===== config.mk =====
export PLATFORM = ihp-sg13g2
export DESIGN_NAME = uart_tx_arbiter
export DESIGN_NICKNAME = d
export VERILOG_FILES = /design/src/rtl/uart_tx_arbiter.sv
export SDC_FILE = /design/constraint.sdc
export NUM_CORES = 1
export LEC_CHECK = 0
export BUFFER_PORTS_ARGS = -buffer_cell sg13g2_buf_4
export CORE_MARGIN = 20
export CORE_UTILIZATION = 45
export CTS_CLUSTER_DIAMETER = 80
export DETAILED_ROUTE_END_ITERATION = 16
export MAX_ROUTING_LAYER = Metal4
export PLACE_DENSITY_LB_ADDON = 0.12
export SYNTH_ARGS = -nofsm -noshare
export SYNTH_HDL_FRONTEND = slang
export SYNTH_SLANG_ARGS = --single-unit

===== constraint.sdc =====
create_clock -name clk12 -period 1.2 [get_ports clk12]
set_input_delay 0.24 -clock clk12 [delete_from_list [all_inputs] [get_ports clk12]]
set_output_delay 0.24 -clock clk12 [all_outputs]
set_load 0.01 [all_outputs]

===== src/rtl/uart_tx_arbiter.sv =====
// uart_tx_arbiter
//   Shares one UART transmit line between two byte-stream requesters and
//   serialises granted bytes as 8N1 frames. A grant is held for a whole packet
//   (up to and including the byte flagged last). Ownership alternates
//   round-robin between packets.
//
// Ports
//   clk12        : clock, all state updates on rising edge
//   rst          : synchronous active-high reset
//   req0_valid   : requester 0 presents a byte
//   req0_data    : byte from requester 0
//   req0_last    : presented byte ends requester 0's packet
//   req0_ready   : byte from requester 0 is accepted this cycle
//   req1_*       : same meanings, for requester 1
//   grant        : one-hot packet owner, 2'b00 when the line is unowned
//   busy         : serialiser is not idle
//   tx           : UART line, idle high
//
// Serialiser states
//   state   | meaning
//   S_IDLE  | line high, ready to accept a byte from the owner
//   S_START | start bit (low), CLKS_PER_BIT cycles
//   S_DATA  | 8 data bits LSB first, CLKS_PER_BIT cycles each
//   S_STOP  | stop bit (high), CLKS_PER_BIT cycles
module uart_tx_arbiter #(
    parameter int CLKS_PER_BIT = 104
) (
    input  logic       clk12,
    input  logic       rst,
    input  logic       req0_valid,
    input  logic [7:0] req0_data,
    input  logic       req0_last,
    output logic       req0_ready,
    input  logic       req1_valid,
    input  logic [7:0] req1_data,
    input  logic       req1_last,
    output logic       req1_ready,
    output logic [1:0] grant,
    output logic       busy,
    output logic       tx
);

    localparam int CNT_W = (CLKS_PER_BIT > 1) ? $clog2(CLKS_PER_BIT) : 1;
    localparam logic [CNT_W-1:0] BAUD_LAST = CNT_W'(CLKS_PER_BIT - 1);

    typedef enum logic [1:0] {
        S_IDLE,
        S_START,
        S_DATA,
        S_STOP
    } ser_state_t;

    ser_state_t       state;
    ser_state_t       state_nxt;
    logic [CNT_W-1:0] baud_cnt;
    logic [3:0]       bit_idx;
    logic [7:0]       shreg;
    logic             prio;

    logic             ser_idle;
    logic             bit_done;
    logic             xfer0;
    logic             xfer1;
    logic             xfer;
    logic             xfer_last;
    logic [7:0]       xfer_data;

    assign ser_idle   = (state == S_IDLE);
    assign bit_done   = (baud_cnt == BAUD_LAST);
    assign req0_ready = grant[0] && ser_idle;
    assign req1_ready = grant[1] && ser_idle;
    assign xfer0      = req0_valid && req0_ready;
    assign xfer1      = req1_valid && req1_ready;
    assign xfer       = xfer0 || xfer1;
    assign xfer_last  = (xfer0 && req0_last) || (xfer1 && req1_last);
    assign xfer_data  = xfer1 ? req1_data : req0_data;

    always_ff @(posedge clk12) begin
        if (rst) begin
            state <= S_IDLE;
        end else begin
            state <= state_nxt;
        end
    end

    always_comb begin
        state_nxt = state;
        busy      = 1'b1;
        tx        = 1'b1;
        case (state)
            S_IDLE: begin
                busy = 1'b0;
                if (xfer) begin
                    state_nxt = S_START;
                end
            end
            S_START: begin
                tx = 1'b0;
                if (bit_done) begin
                    state_nxt = S_DATA;
                end
            end
            S_DATA: begin
                tx = shreg[0];
                if (bit_done && (bit_idx == 4'd7)) begin
                    state_nxt = S_STOP;
                end
            end
            S_STOP: begin
                if (bit_done) begin
                    state_nxt = S_IDLE;
                end
            end
            default: begin
                state_nxt = S_IDLE;
            end
        endcase
    end

    // Baud counter and bit index restart on every state entry; within DATA the
    // baud counter also restarts at each bit boundary.
    always_ff @(posedge clk12) begin
        if (rst) begin
            baud_cnt <= '0;
            bit_idx  <= '0;
            shreg    <= 8'hFF;
        end else begin
            if (state_nxt != state) begin
                baud_cnt <= '0;
                bit_idx  <= '0;
            end else if (state != S_IDLE) begin
                if (bit_done) begin
                    baud_cnt <= '0;
                end else begin
                    baud_cnt <= baud_cnt + 1'b1;
                end
                if ((state == S_DATA) && bit_done) begin
                    bit_idx <= bit_idx + 4'd1;
                end
            end

            if (xfer) begin
                shreg <= xfer_data;
            end else if ((state == S_DATA) && bit_done) begin
                shreg <= {1'b1, shreg[7:1]};
            end
        end
    end

    // Arbitration only happens while the line is unowned, so it can overlap
    // the last frame of the previous packet. Release always leaves grant at 0
    // for a cycle before the next owner is chosen.
    always_ff @(posedge clk12) begin
        if (rst) begin
            grant <= 2'b00;
            prio  <= 1'b0;
        end else if (grant == 2'b00) begin
            if (req0_valid && (!req1_valid || !prio)) begin
                grant <= 2'b01;
            end else if (req1_valid) begin
                grant <= 2'b10;
            end
        end else if (xfer_last) begin
            grant <= 2'b00;
            prio  <= grant[0];
        end
    end

endmodule


# Yosys cells after proc, flatten, opt, wreduce, memory -nomap -nowiden
# Index checks and enable logic that the tools add are counted.
dict set report word_totals {
  ff_bits 24
}
dict set report classes {
  eq_ne 7
  reduce_logical 23
  muxes 15
  bitwise 1
  add_sub_neg 2
}
# op n
set ops {}
lappend ops {{2-to-1 mux 8 bit} 3}
lappend ops {{2-to-1 mux 2 bit} 8}
lappend ops {{logical AND 1 bit} 9}
lappend ops {{one-hot mux 2 bit (4 select lines)} 1}
lappend ops {{adder 7 x 1 -> 7 bit (second input constant)} 1}
lappend ops {{== test 7 bit (second input constant)} 1}
lappend ops {{2-to-1 mux 7 bit} 1}
lappend ops {{AND reduction 2 bit} 3}
lappend ops {{nonzero test 2 bit} 3}
lappend ops {{adder 4 x 1 -> 4 bit (second input constant)} 1}
lappend ops {{== test 2 bit (second input constant)} 2}
lappend ops {{== test 4 x 3 -> 1 bit (second input constant)} 1}
lappend ops {{logical NOT 2 bit} 2}
lappend ops {{logical OR 1 bit} 3}
lappend ops {{!= test 3 x 2 -> 1 bit (second input constant)} 1}
lappend ops {{== test 2 x 1 -> 1 bit (second input constant)} 1}
lappend ops {{logical NOT 1 bit} 2}
lappend ops {{!= test 2 bit} 1}
lappend ops {{one-hot mux 1 bit (2 select lines)} 1}
lappend ops {{OR reduction 2 bit} 1}
lappend ops {{2-to-1 mux 1 bit} 1}
lappend ops {{inverter 1 bit} 1}

# Depth between registers and ports, before layout
# Gate-level depths: netlist of run 1.
dict set report logic_depth {
  depth_word 8
  ltp_mapped 6
  depth_no_buf 5
}

# Least setup slack after synthesis of run 1
# OpenSTA, ideal clock, no wires.
dict set report synth_timing {
  path_type {reg2reg}
  startpoint {register baud_cnt[0]}
  endpoint {register shreg[4]}
  period_less_slack_ns 1.000
  required_time_ns 1.061
  path_stages_with_launch 6
  path_slack_ns 0.200
  t_arrival_ns 0.861
  path_buffers 1
  cell_sequence {dfrbpq_1 -> nand3_1 -> or4_1 -> buf_4 -> nor4_1 -> a221oi_1}
}
dict set report synth_between {
  elab_chain_cells 3
}
# item line
set synth_lines {}
lappend synth_lines {{start, declared} 55} ;# logic [CNT_W-1:0] baud_cnt;
lappend synth_lines {{start signal, assigned} 135} ;# baud_cnt <= baud_cnt + 1'b1;
lappend synth_lines {{== test 7 bit} 69} ;# assign bit_done = (baud_cnt == BAUD_LAST);
lappend synth_lines {{logical AND 1 bit} 144} ;# end else if ((state == S_DATA) && bit_done) begin
lappend synth_lines {{nonzero test 2 bit (no source line)} n/a}
lappend synth_lines {{end signal, assigned} 143} ;# shreg <= xfer_data;
lappend synth_lines {{end signal, assigned} 145} ;# shreg <= {1'b1, shreg[7:1]};
lappend synth_lines {{end, declared} 57} ;# logic [7:0] shreg;
# Every way passes these cells.
# A chain may end at the register's enable or synchronous reset.

# Final worst setup path of run 1
dict set report layout_timing {
  startpoint {register state[0]}
  endpoint {register shreg[6]}
}
dict set report layout_between {
  elab_chain_cells 5
  word_cells_on_any_way 11
  cone_classes {1 x eq/ne; 2 x mux; 8 x reduce/logical}
}
# item line
set layout_lines {}
lappend layout_lines {{start, declared} 53} ;# ser_state_t state;
lappend layout_lines {{start signal, assigned} 82} ;# state <= state_nxt;
lappend layout_lines {{logical NOT 2 bit} 68} ;# assign ser_idle = (state == S_IDLE);
lappend layout_lines {{logical AND 1 bit (on tied branches)} {71, 70}}
lappend layout_lines {{logical AND 1 bit (on tied branches)} {73, 72}}
lappend layout_lines {{2-to-1 mux 8 bit or logical OR 1 bit (tied branches)} {76, 74}}
lappend layout_lines {{2-to-1 mux 8 bit or nonzero test 2 bit (tied branches)} n/a}
# Several ways; a longest one is shown, not always the timed one.

==> out/results.ini, run 1 <==
[power_and_ir_drop]
p_per_area_nw_per_um2 = 494
leakage_nw = 145
p_sw_w = 0.000286
irDropWorstVdd_mv = 4.99
seqPwrFrac = 0.674
power_frac_clock = 0.195
intPower_w = 0.00136
sw_frac_of_total = 0.174
combPwrFrac = 0.131

[die]
fp.coreArea_um2 = 5380
die-area_um2 = 13300
start_util = 0.476
ios = 28
fp.dieW_um = 115
die_y_um = 115
num_tap_cells = 0
rows = 19

[cells_and_area]
drive_above_1_share = 0.203
fin_cells = 232
nets = 256
syn_to_final_growth_pct = 29.8
diodes = 0
post-route-cell-area_um2 = 3330

[setup_path]
rrSetupSlack_ns = 0.08
path_max_fanout = 8
end_kind = flip-flop
worst-r2r-cell-count = 5
r2r_start = state[0]
critPathArrivalTime_ns = 1.18
crit_path_start_kind = flip-flop
worstSetupPathType = reg2reg
critPathRequiredTime_ns = 1.26
crit_start = state[0]
worstReg2RegEnd = shreg[6]

[sta]
drv_fanout = 0
finalClockSkew_ns = 0.00404
timing.final.crit_share = 0.933
drv_slew = 0
setup_tns_ns = 0
worst_pin_slew_ns = 0.229
fmax_ghz = 0.893
finalHoldViolCount = 0
min_period_ns = 1.12
setup_viol = 0
slew_headroom = 0.909

[worst_hold_path]
hold_path_end = grant[0]
min_path_cells = 3
holdCritPathClass = in2reg
min_from = req0_valid

[synthesis]
synth_cell_types = 30
yosysTopAreaCell = dfrbpq_1
synth_area_um2 = 2560
avgSynthCellArea_um2 = 15.7
yosys_warnings = 1
synth.most_common_cell = dfrbpq_1
synth_ff_type = dfrbpq_1
synthCells = 163
ys_seq_area_frac = 0.459
netlist_top_cells_area = dfrbpq_1, a221oi_1, o21ai_1, xnor2_1, nand3_1
synth_commonest_cells = dfrbpq_1, o21ai_1, nand3_1
synth-seq-cells = 24
yosys.area.top_type_share = 0.459

[clock_tree]
holdBufCountCts = 0
cts_buffers = 5
clk_pin_slew_ns = 0.05
cts.sinks = 24
clockRootBuffer = buf_4
htree_levels = 2
cts_tree = built
clk_latency_ns = 0.20
clock_path_buffers = 2

[grt]
first_global_vias = 1426
grt_pass1_wl_um = 8240
overflow = 0
grt_max_degree = 9
grt_use_total = 0.0749
grt_antenna_before_repair = 0

[detailed_routing]
ant_nets = 0
vias = 1323
drt_wl_total_um = 4940
wl_metal4_um = 69
wl_metal3_um = 2270
post_drt_wl_per_cell_um = 21.3
via_per_inst = 5.70
drt-pass1-iter-count = 4
drt_iter0_markers = 53
wl_metal2_um = 2590
drc_errors = 0

[place]
dp_cells = 225
globalplace.congestion = 0.697
port_buffers = 27
hpwl_um = 4000
post_dp_cell_area_um2 = 3200

[outcome]
status = completed

[run]
drv_cap = 0

critical path: stages (launching register included):
cell      delay [ns]
dfrbpq_2        0.22
nand2b_1        0.14
or4_1           0.28
buf_2           0.14
nor4_1          0.14
a221oi_1        0.07
registers in the layout (all words and copies together), names as in the netlist:
name / count
state: 2
shreg: 8
grant: 2
prio: 1
bit_idx: 4
baud_cnt: 7
worst max-delay path by stage:
stage	end	depth (start not counted)
final	shreg[6]	5
after global routing	shreg[6]	6
after CTS	shreg[6]	5
after detailed placement	shreg[6]	5
after global placement	shreg[6]	5
after floorplan	shreg[4]	5
per-stage QoR:
stage	setup WS [ns]	hold slack [ns]	utilization	power (W)
floorplan	0.200	0.257	-	0.00122
global placement	0.0790	0.269	0.595	0.00132
detailed placement	0.0164	0.270	0.595	0.00133
CTS	0.0113	0.234	0.611	0.00165
global route	-0.00988	0.224	0.618	0.00171
finish	0.0801	0.237	0.618	0.00164
cells in the final DEF, fill, tap and decap left out, types with 8 or more instances in the layout:
master	netlist	routed
buf_4	1	33
tiehi	1	24
dfrbpq_1	24	22
buf_1	4	14
o21ai_1	13	13
nand3_1	11	11
and2_1	10	10
nor2_1	10	10
a221oi_1	10	10
a21oi_1	9	9
nor3_1	8	8
power by group through the flow:
stage | Clock [W] | Sequential, W | Combinational (W)
after detailed placement | 0 | 0.00112 | 0.000206
after global placement | 0 | 0.00112 | 0.000203
after CTS | 0.000330 | 0.00111 | 0.000210
after global routing | 0.000364 | 0.00111 | 0.000235
after floorplan | 0 | 0.00112 | 0.000103
final | 0.000320 | 0.00111 | 0.000215
area by class of cell:
type	count	area, um^2
Tie cell	24	174
Sequential cell	24	1180
Clock buffer	5	72.6
Multi-Input combinational cell	124	1280
Fill cell	292	2050
Timing Repair Buffer	48	577
Inverter	7	38.1
cell families (layout without fill, tap and decap cells):
| family | after synthesis | in the layout | synth area share |
|---|---|---|---|
| other cells | 1 | 24 | 0.00283 |
| compound gates | 34 | 34 | 0.144 |
| buf+inv | 14 | 60 | 0.0390 |
| xor+xnor | 7 | 7 | 0.0397 |
| flops | 24 | 24 | 0.459 |
| simple gates | 83 | 83 | 0.316 |
metal layers:
metal,vias up,share of wire,GRT usage
Metal1,725,-,-
Metal2,584,0.53,0.135
Metal3,14,0.46,0.0858
Metal4,0,0.014,0
Metal5,-,0,-
what timing repair did:
| item | CTS | global route |
|---|---|---|
| hold endpoints to repair | 0 | 0 |
| resized for setup | 3 | 5 |
| endpoints found under the setup margin | 2 | 22 |
| pin swaps | 0 | 1 |
| setup buffers | 0 | 2 |
Note: power is estimated with default switching activity, not from simulation.
==> inputs of run 2 (changes only) <==
--- a/config.mk
+++ b/config.mk
@@ -8,4 +8,6 @@
 export BUFFER_PORTS_ARGS = -buffer_cell sg13g2_buf_4
+export CELL_PAD_IN_SITES_DETAIL_PLACEMENT = 1
+export CELL_PAD_IN_SITES_GLOBAL_PLACEMENT = 1
 export CORE_MARGIN = 20
-export CORE_UTILIZATION = 45
+export CORE_UTILIZATION = 44
 export CTS_CLUSTER_DIAMETER = 80
@@ -14,2 +16,3 @@
 export PLACE_DENSITY_LB_ADDON = 0.12
+export SETUP_SLACK_MARGIN = 0.2
 export SYNTH_ARGS = -nofsm -noshare
--- a/constraint.sdc
+++ b/constraint.sdc
@@ -3,2 +3,2 @@
 set_output_delay 0.24 -clock clk12 [all_outputs]
-set_load 0.01 [all_outputs]
+set_load 0.005 [all_outputs]
==> run 2 against run 1 <==
  * Global-route usage is 2.4 points higher
  * Routed wire length is 48% higher
  * Clock-buffer cell count stayed put
  * Design area is 11% higher
  * Via count is 20% higher
  * Total power is 3.9% higher
  * Clock skew is 0.00058 ns higher
  * Largest cell class unchanged
  * Highest routed layer unchanged
==> out/results.ini, run 2 (synthesis results as in run 1) <==
[clock_tree]
cts_tree = built
clockRootBuffer = buf_4
clk_pin_slew_ns = 0.05  ; about the same
holdBufCountCts = 0  ; unchanged
cts.sinks = 24  ; unchanged
clock_path_buffers = 2  ; unchanged
cts_buffers = 5  ; unchanged
htree_levels = 2  ; unchanged
clk_latency_ns = 0.20  ; about the same

[place]
place_ws_ns = -0.0108  ; -0.0272 ns
globalplace.congestion = 0.648  ; -7.0%
port_buffers = 27  ; unchanged
hpwl_um = 4530  ; +13%
dp_cells = 221  ; -1.8%

[cells_and_area]
n_fill_cell = 373  ; +28%
diodes = 0  ; unchanged
largest-register = shreg
drive_above_1_share = 0.300  ; +0.0970
largest_register_ff_count = 8  ; unchanged
final_common_cell = buf_4
fin_cells = 257  ; +11%
reg_top3 = shreg x8, baud_cnt x7, bit_idx x4
nets = 281  ; +9.8%
final_cell_mix = buf_4, buf_1, tiehi
syn_to_final_growth_pct = 44.5

[detailed_routing]
drt_iter0_markers = 68  ; +28%
ant_nets = 0  ; unchanged
vias = 1585  ; +20%
post_drt_wl_per_cell_um = 28.5  ; +34%
drt-pass1-iter-count = 4  ; unchanged
drc_errors = 0  ; unchanged
via_per_inst = 6.17  ; +8.1%
drt_wl_total_um = 7330  ; +48%

[setup_path]
r2r_start = baud_cnt[2]
worstReg2RegEnd = bit_idx[0]
rrSetupSlack_ns = 0.07  ; about the same
crit_path_start_kind = flip-flop
path_cells = nand3_1 > buf_4 > nor4_2 > buf_2 > buf_8 > xnor2_1 > nor2_1
critPathArrivalTime_ns = 1.19  ; about the same
end_kind = flip-flop
worst-r2r-cell-count = 7  ; +2
critPathRequiredTime_ns = 1.26  ; about the same
critPathMaxStageDelay_ns = 0.20  ; -0.08 ns
worstSetupPathType = reg2reg
slowest_stage = dfrbpq_2
path_max_fanout = 3  ; -5

[sta]
fmax_ghz = 0.886  ; -0.80%
setup_tns_ns = 0  ; unchanged
finalClockSkew_ns = 0.00462  ; +0.000579 ns
worst_pin_slew_ns = 0.201  ; -0.0273 ns
setup_ws_ns = 0.0711  ; -0.00905 ns
setup_viol = 0  ; unchanged
min_period_ns = 1.13  ; +0.00905 ns
drv_slew = 0  ; unchanged
finalHoldViolCount = 0  ; unchanged
rsz0062_at_grt = yes
timing.final.crit_share = 0.941  ; +0.00754
drv_fanout = 0  ; unchanged
slew_headroom = 0.920  ; +0.0109

[worst_hold_path]
min_path_cells = 3  ; unchanged
hold_path_end = grant[0]
holdCritPathClass = in2reg
min_from = req0_valid

[grt]
first_global_vias = 1629  ; +14%
overflow = 0  ; unchanged
grt_pass1_wl_um = 10900  ; +32%
grt_use_total = 0.0989  ; +0.0239
grt_max_degree = 9  ; unchanged
grt_antenna_before_repair = 0  ; unchanged

[power_and_ir_drop]
p_per_area_nw_per_um2 = 461  ; -6.7%
leakage_nw = 101  ; -30%
irDropWorstVdd_mv = 3.74  ; -25%

[die]
rows = 19  ; unchanged
fp.coreArea_um2 = 5450  ; +1.3%
start_util = 0.470  ; -0.00603
ios = 28  ; unchanged
fp.dieW_um = 116  ; +0.74%
num_tap_cells = 0  ; unchanged
die_y_um = 116  ; +0.74%
die-area_um2 = 13500  ; +1.5%

[outcome]
status = completed

[run]
drv_cap = 0  ; unchanged

run 2: area by class of cell:
class,count,area (um^2),area share
multi-input cells,124,1390,0.376
flip-flops and latches,24,1190,0.322
repair buffers,73,833,0.225
tie cells,24,174,0.0471
clock buffers,5,72.6,0.0196
inverters,7,39.9,0.0108
run 2: report_power, final:
group	switching, W	total (W)	internal, W
Clock	0.000184	0.000338	0.000154
Sequential	0.0000167	0.00111	0.00110
Combinational	0.000129	0.000257	0.000128
run 2: layer usage:
layer | wire (um) | global-route usage | vias up | part of all wire
Metal5 | 0 | - | - | 0
Metal4 | 297 | 0.00209 | 0 | 0.041
Metal3 | 2910 | 0.103 | 48 | 0.40
Metal2 | 4120 | 0.190 | 763 | 0.56
Metal1 | - | - | 774 | -
run 2: worst max path at each step:
stage,slack (ns),start,endpoint,cells after the start
floorplan,0.20,baud_cnt[0],shreg[4],5
global placement,0.04,baud_cnt[3],shreg[4],5
detailed placement,-0.01,baud_cnt[5],shreg[6],5
CTS,0.17,baud_cnt[4],shreg[4],6
global route,-0.007,baud_cnt[2],bit_idx[0],7
finish,0.07,baud_cnt[2],bit_idx[0],7
run 2: critical path: cells and delay by family, from the launching register on:
family | cells | cell delay, ns
simple gates | 3 | 0.37
xor+xnor | 1 | 0.08
flops | 1 | 0.20
buf+inv | 3 | 0.35
run 2: what timing repair did:
| item | in CTS | in global routing |
|---|---|---|
| setup endpoints to repair | 25 | 26 |
| pin swaps | 8 | 9 |
| setup buffers | 20 | 11 |
| gates resized for setup | 29 | 13 |
run 2: per-stage QoR:
stage | utilization | instance area (um^2) | hold slack [ns] | total power, W
2_1_floorplan | - | 2730 | 0.257 | 0.00122
3_3_place_gp | 0.582 | 3170 | 0.266 | 0.00131
3_5_place_dp | 0.582 | 3170 | 0.275 | 0.00132
4_1_cts | 0.649 | 3530 | 0.250 | 0.00168
5_1_grt | 0.680 | 3700 | 0.252 | 0.00176
6_report | 0.680 | 3700 | 0.256 | 0.00171
==> inputs of run 3 (changes only) <==
Settings changed: ABC_AREA from default to 1, CORE_UTILIZATION 44 to 43.
==> run 3 against run 2 <==
  * The run now ends with setup timing unresolved
  * Flip-flop and latch count did not move
  * First-iteration DRC count rose by 99%
  * Combinational power rose by 47%
  * Register-to-register slack got worse by 0.17 ns
  * Global-route usage rose by 0.91 points
  * Clock-buffer cell count rose by 2
  * Largest cell class unchanged
==> out/results.ini, run 3 <==
[synthesis]
yosys_warnings = 1  ; unchanged
netlist_top_cells_area = dfrbpq_1, a21oi_1, nand2_1, o21ai_1, nor2_1
synth.most_common_cell = nand2_1
synth_area_um2 = 2520  ; -1.6%
synthCells = 183  ; +12%
synthSimpleGateAreaFrac = 0.242  ; -0.0734
synth_comb_area_leader = simple AND/OR/NAND/NOR gates
synth_compound_area_frac = 0.171  ; +0.0275
synth_ff_type = dfrbpq_1
ys_seq_area_frac = 0.466  ; +0.00726
synth-seq-cells = 24  ; unchanged
synth_commonest_cells = nand2_1, a21oi_1, dfrbpq_1
yosysTopAreaCell = dfrbpq_1
synth_cell_types = 22  ; -27%
synth_xor_area_frac = 0.0403  ; +0.000627
yosys.area.top_type_share = 0.466  ; +0.00726
avgSynthCellArea_um2 = 13.8  ; -12%
synth.area.mux_share = 0  ; unchanged

[place]
globalplace.congestion = 0.647  ; -0.12%
dp_cells = 242  ; +9.5%
port_buffers = 27  ; unchanged
hpwl_um = 4370  ; -3.6%

[detailed_routing]
wl_metal4_um = 640  ; +120%
wl_metal3_um = 3370  ; +16%
drt-pass1-iter-count = 4  ; unchanged
post_drt_wl_per_cell_um = 31.5  ; +11%
wl_metal2_um = 5100  ; +24%
drt_iter0_markers = 135  ; +99%
drc_errors = 0  ; unchanged
vias = 1775  ; +12%
via_per_inst = 6.14  ; -0.41%
drt_wl_total_um = 9110  ; +24%
ant_nets = 0  ; unchanged

[setup_path]
crit_path_start_kind = flip-flop
r2r_start = baud_cnt[1]
critPathArrivalTime_ns = 1.36  ; +0.17 ns
crit_start = baud_cnt[1]
critPathRequiredTime_ns = 1.26  ; about the same
path_max_fanout = 4  ; +1
worstSetupPathType = reg2reg
end_kind = flip-flop

[die]
fp.dieW_um = 117  ; +0.24%
start_util = 0.460  ; -0.0102
die_y_um = 117  ; +0.24%
die-area_um2 = 13600  ; +0.48%
rows = 19  ; unchanged
fp.coreArea_um2 = 5480  ; +0.63%
num_tap_cells = 0  ; unchanged
ios = 28  ; unchanged

[cells_and_area]
final_common_cell = buf_1
final_cell_mix = buf_1, buf_4, tiehi
largest-register = shreg
n_fill_cell = 361  ; -3.2%
nets = 311  ; +11%
largest_register_ff_count = 8  ; unchanged
reg_top3 = shreg x8, baud_cnt x7, bit_idx x4
fin_cells = 289  ; +12%
diodes = 0  ; unchanged
utilization = 0.721  ; +0.0414
drive_above_1_share = 0.370  ; +0.0706
syn_to_final_growth_pct = 56.7

[outcome]
status = finished with violations
violations = setup timing

[sta]
setup_viol = 20  ; +20
worst_pin_slew_ns = 0.260  ; +0.0584 ns
min_period_ns = 1.30  ; +0.172 ns
setup_ws_ns = -0.101  ; -0.172 ns
rsz0062_at_grt = yes
drv_slew = 0  ; unchanged
whs_ns = 0.175  ; -0.0814 ns
slew_headroom = 0.896  ; -0.0233
fmax_ghz = 0.769  ; -13%
drv_fanout = 0  ; unchanged
finalClockSkew_ns = 0.0103  ; +0.00569 ns
finalHoldViolCount = 0  ; unchanged
timing.final.crit_share = 1.08  ; +0.144

[clock_tree]
htree_levels = 2  ; unchanged
clk_latency_ns = 0.20  ; about the same
cts_tree = built
cts.sinks = 24  ; unchanged
holdBufCountCts = 0  ; unchanged
clock_path_buffers = 2  ; unchanged
clockRootBuffer = buf_4
cts_buffers = 5  ; unchanged
clk_pin_slew_ns = 0.05  ; about the same

[grt]
grt_max_degree = 9  ; unchanged
grt_antenna_before_repair = 0  ; unchanged
grt_use_total = 0.108  ; +0.00908
grt_pass1_wl_um = 11700  ; +7.4%
first_global_vias = 1672  ; +2.6%
overflow = 0  ; unchanged

[worst_hold_path]
min_from = rst
holdCritPathClass = in2reg

[power_and_ir_drop]
p_total_w = 0.00187  ; +9.6%
leakage_nw = 93.4  ; -7.2%
irDropWorstVdd_mv = 2.67  ; -29%
p_per_area_nw_per_um2 = 473  ; +2.6%

[run]
drv_cap = 0  ; unchanged

## run 3: cell count changes in the layout (fill, tap and decap cells not counted), sizes merged, moves of 10 or more
cell,previous run,this run
a21oi,9,32
buf,78,89
nand2,7,37
inv,7,22
and2,10,0
a221oi,10,0
## run 3: layout make-up
type	count	area [um^2]	area share
multi-input combinational	130	1300	0.329
sequential	24	1190	0.301
timing repair buffer	82	1050	0.265
tie	24	174	0.0441
inverter	22	152	0.0386
clock buffer	7	87.1	0.0220
## run 3: kinds of logic (layout without fill, tap and decap cells)
kind of cell / after synthesis / in the layout
other: 1 / 24
XOR/XNOR: 7 / 7
AND/OR/NAND/NOR: 76 / 76
flip-flops: 24 / 24
AO/OA/AOI/OAI: 47 / 47
buffers and inverters: 28 / 111
## run 3: critical path: stages (launching register included)
cell and delay (ns):
dfrbpq_1 0.20, nand3_1 0.15, nor2_2 0.14, nand3_1 0.18, nand3_1 0.11, nand3_1 0.14, buf_2 0.15, a21oi_2 0.09
## run 3: per-layer routing
metal / part of all wire / vias to the layer above / global-route usage
Metal1: - / 799 / -
Metal4: 0.070 / 0 / 0.00277
Metal3: 0.37 / 108 / 0.104
Metal2: 0.56 / 868 / 0.218
Metal5: 0 / - / -
## run 3: worst paths after layout
kind                            slack [ns]  cells past startpoint         end
worst max-delay path                 -0.10                      7  bit_idx[0]
worst min-delay path                  0.18                      2    grant[0]
worst max register to register       -0.10                      7  bit_idx[0]
worst min register to register        0.34                      2    grant[0]
## run 3: power breakdown
part	internal (W)	switching (W)	total [W]
logic	0.000184	0.000195	0.000379
registers	0.00110	0.0000220	0.00112
clock network	0.000173	0.000196	0.000369
total	0.00146	0.000413	0.00187
## run 3: metrics by stage
step           TNS, ns  area, um^2  setup WS (ns)
6_report         -1.17        3950         -0.101
5_1_grt          -2.91        3950         -0.198
4_1_cts              0        3760         0.0841
3_5_place_dp         0        3180        0.00885
3_3_place_gp         0        3180         0.0741
2_1_floorplan        0        2730         0.0760
## run 3: what timing repair did
action / CTS / global route
gates cloned: 0 / 0
setup buffers: 29 / 11
gates resized for setup: 52 / 21
pin swaps: 17 / 13
setup endpoints to repair: 25 / 28
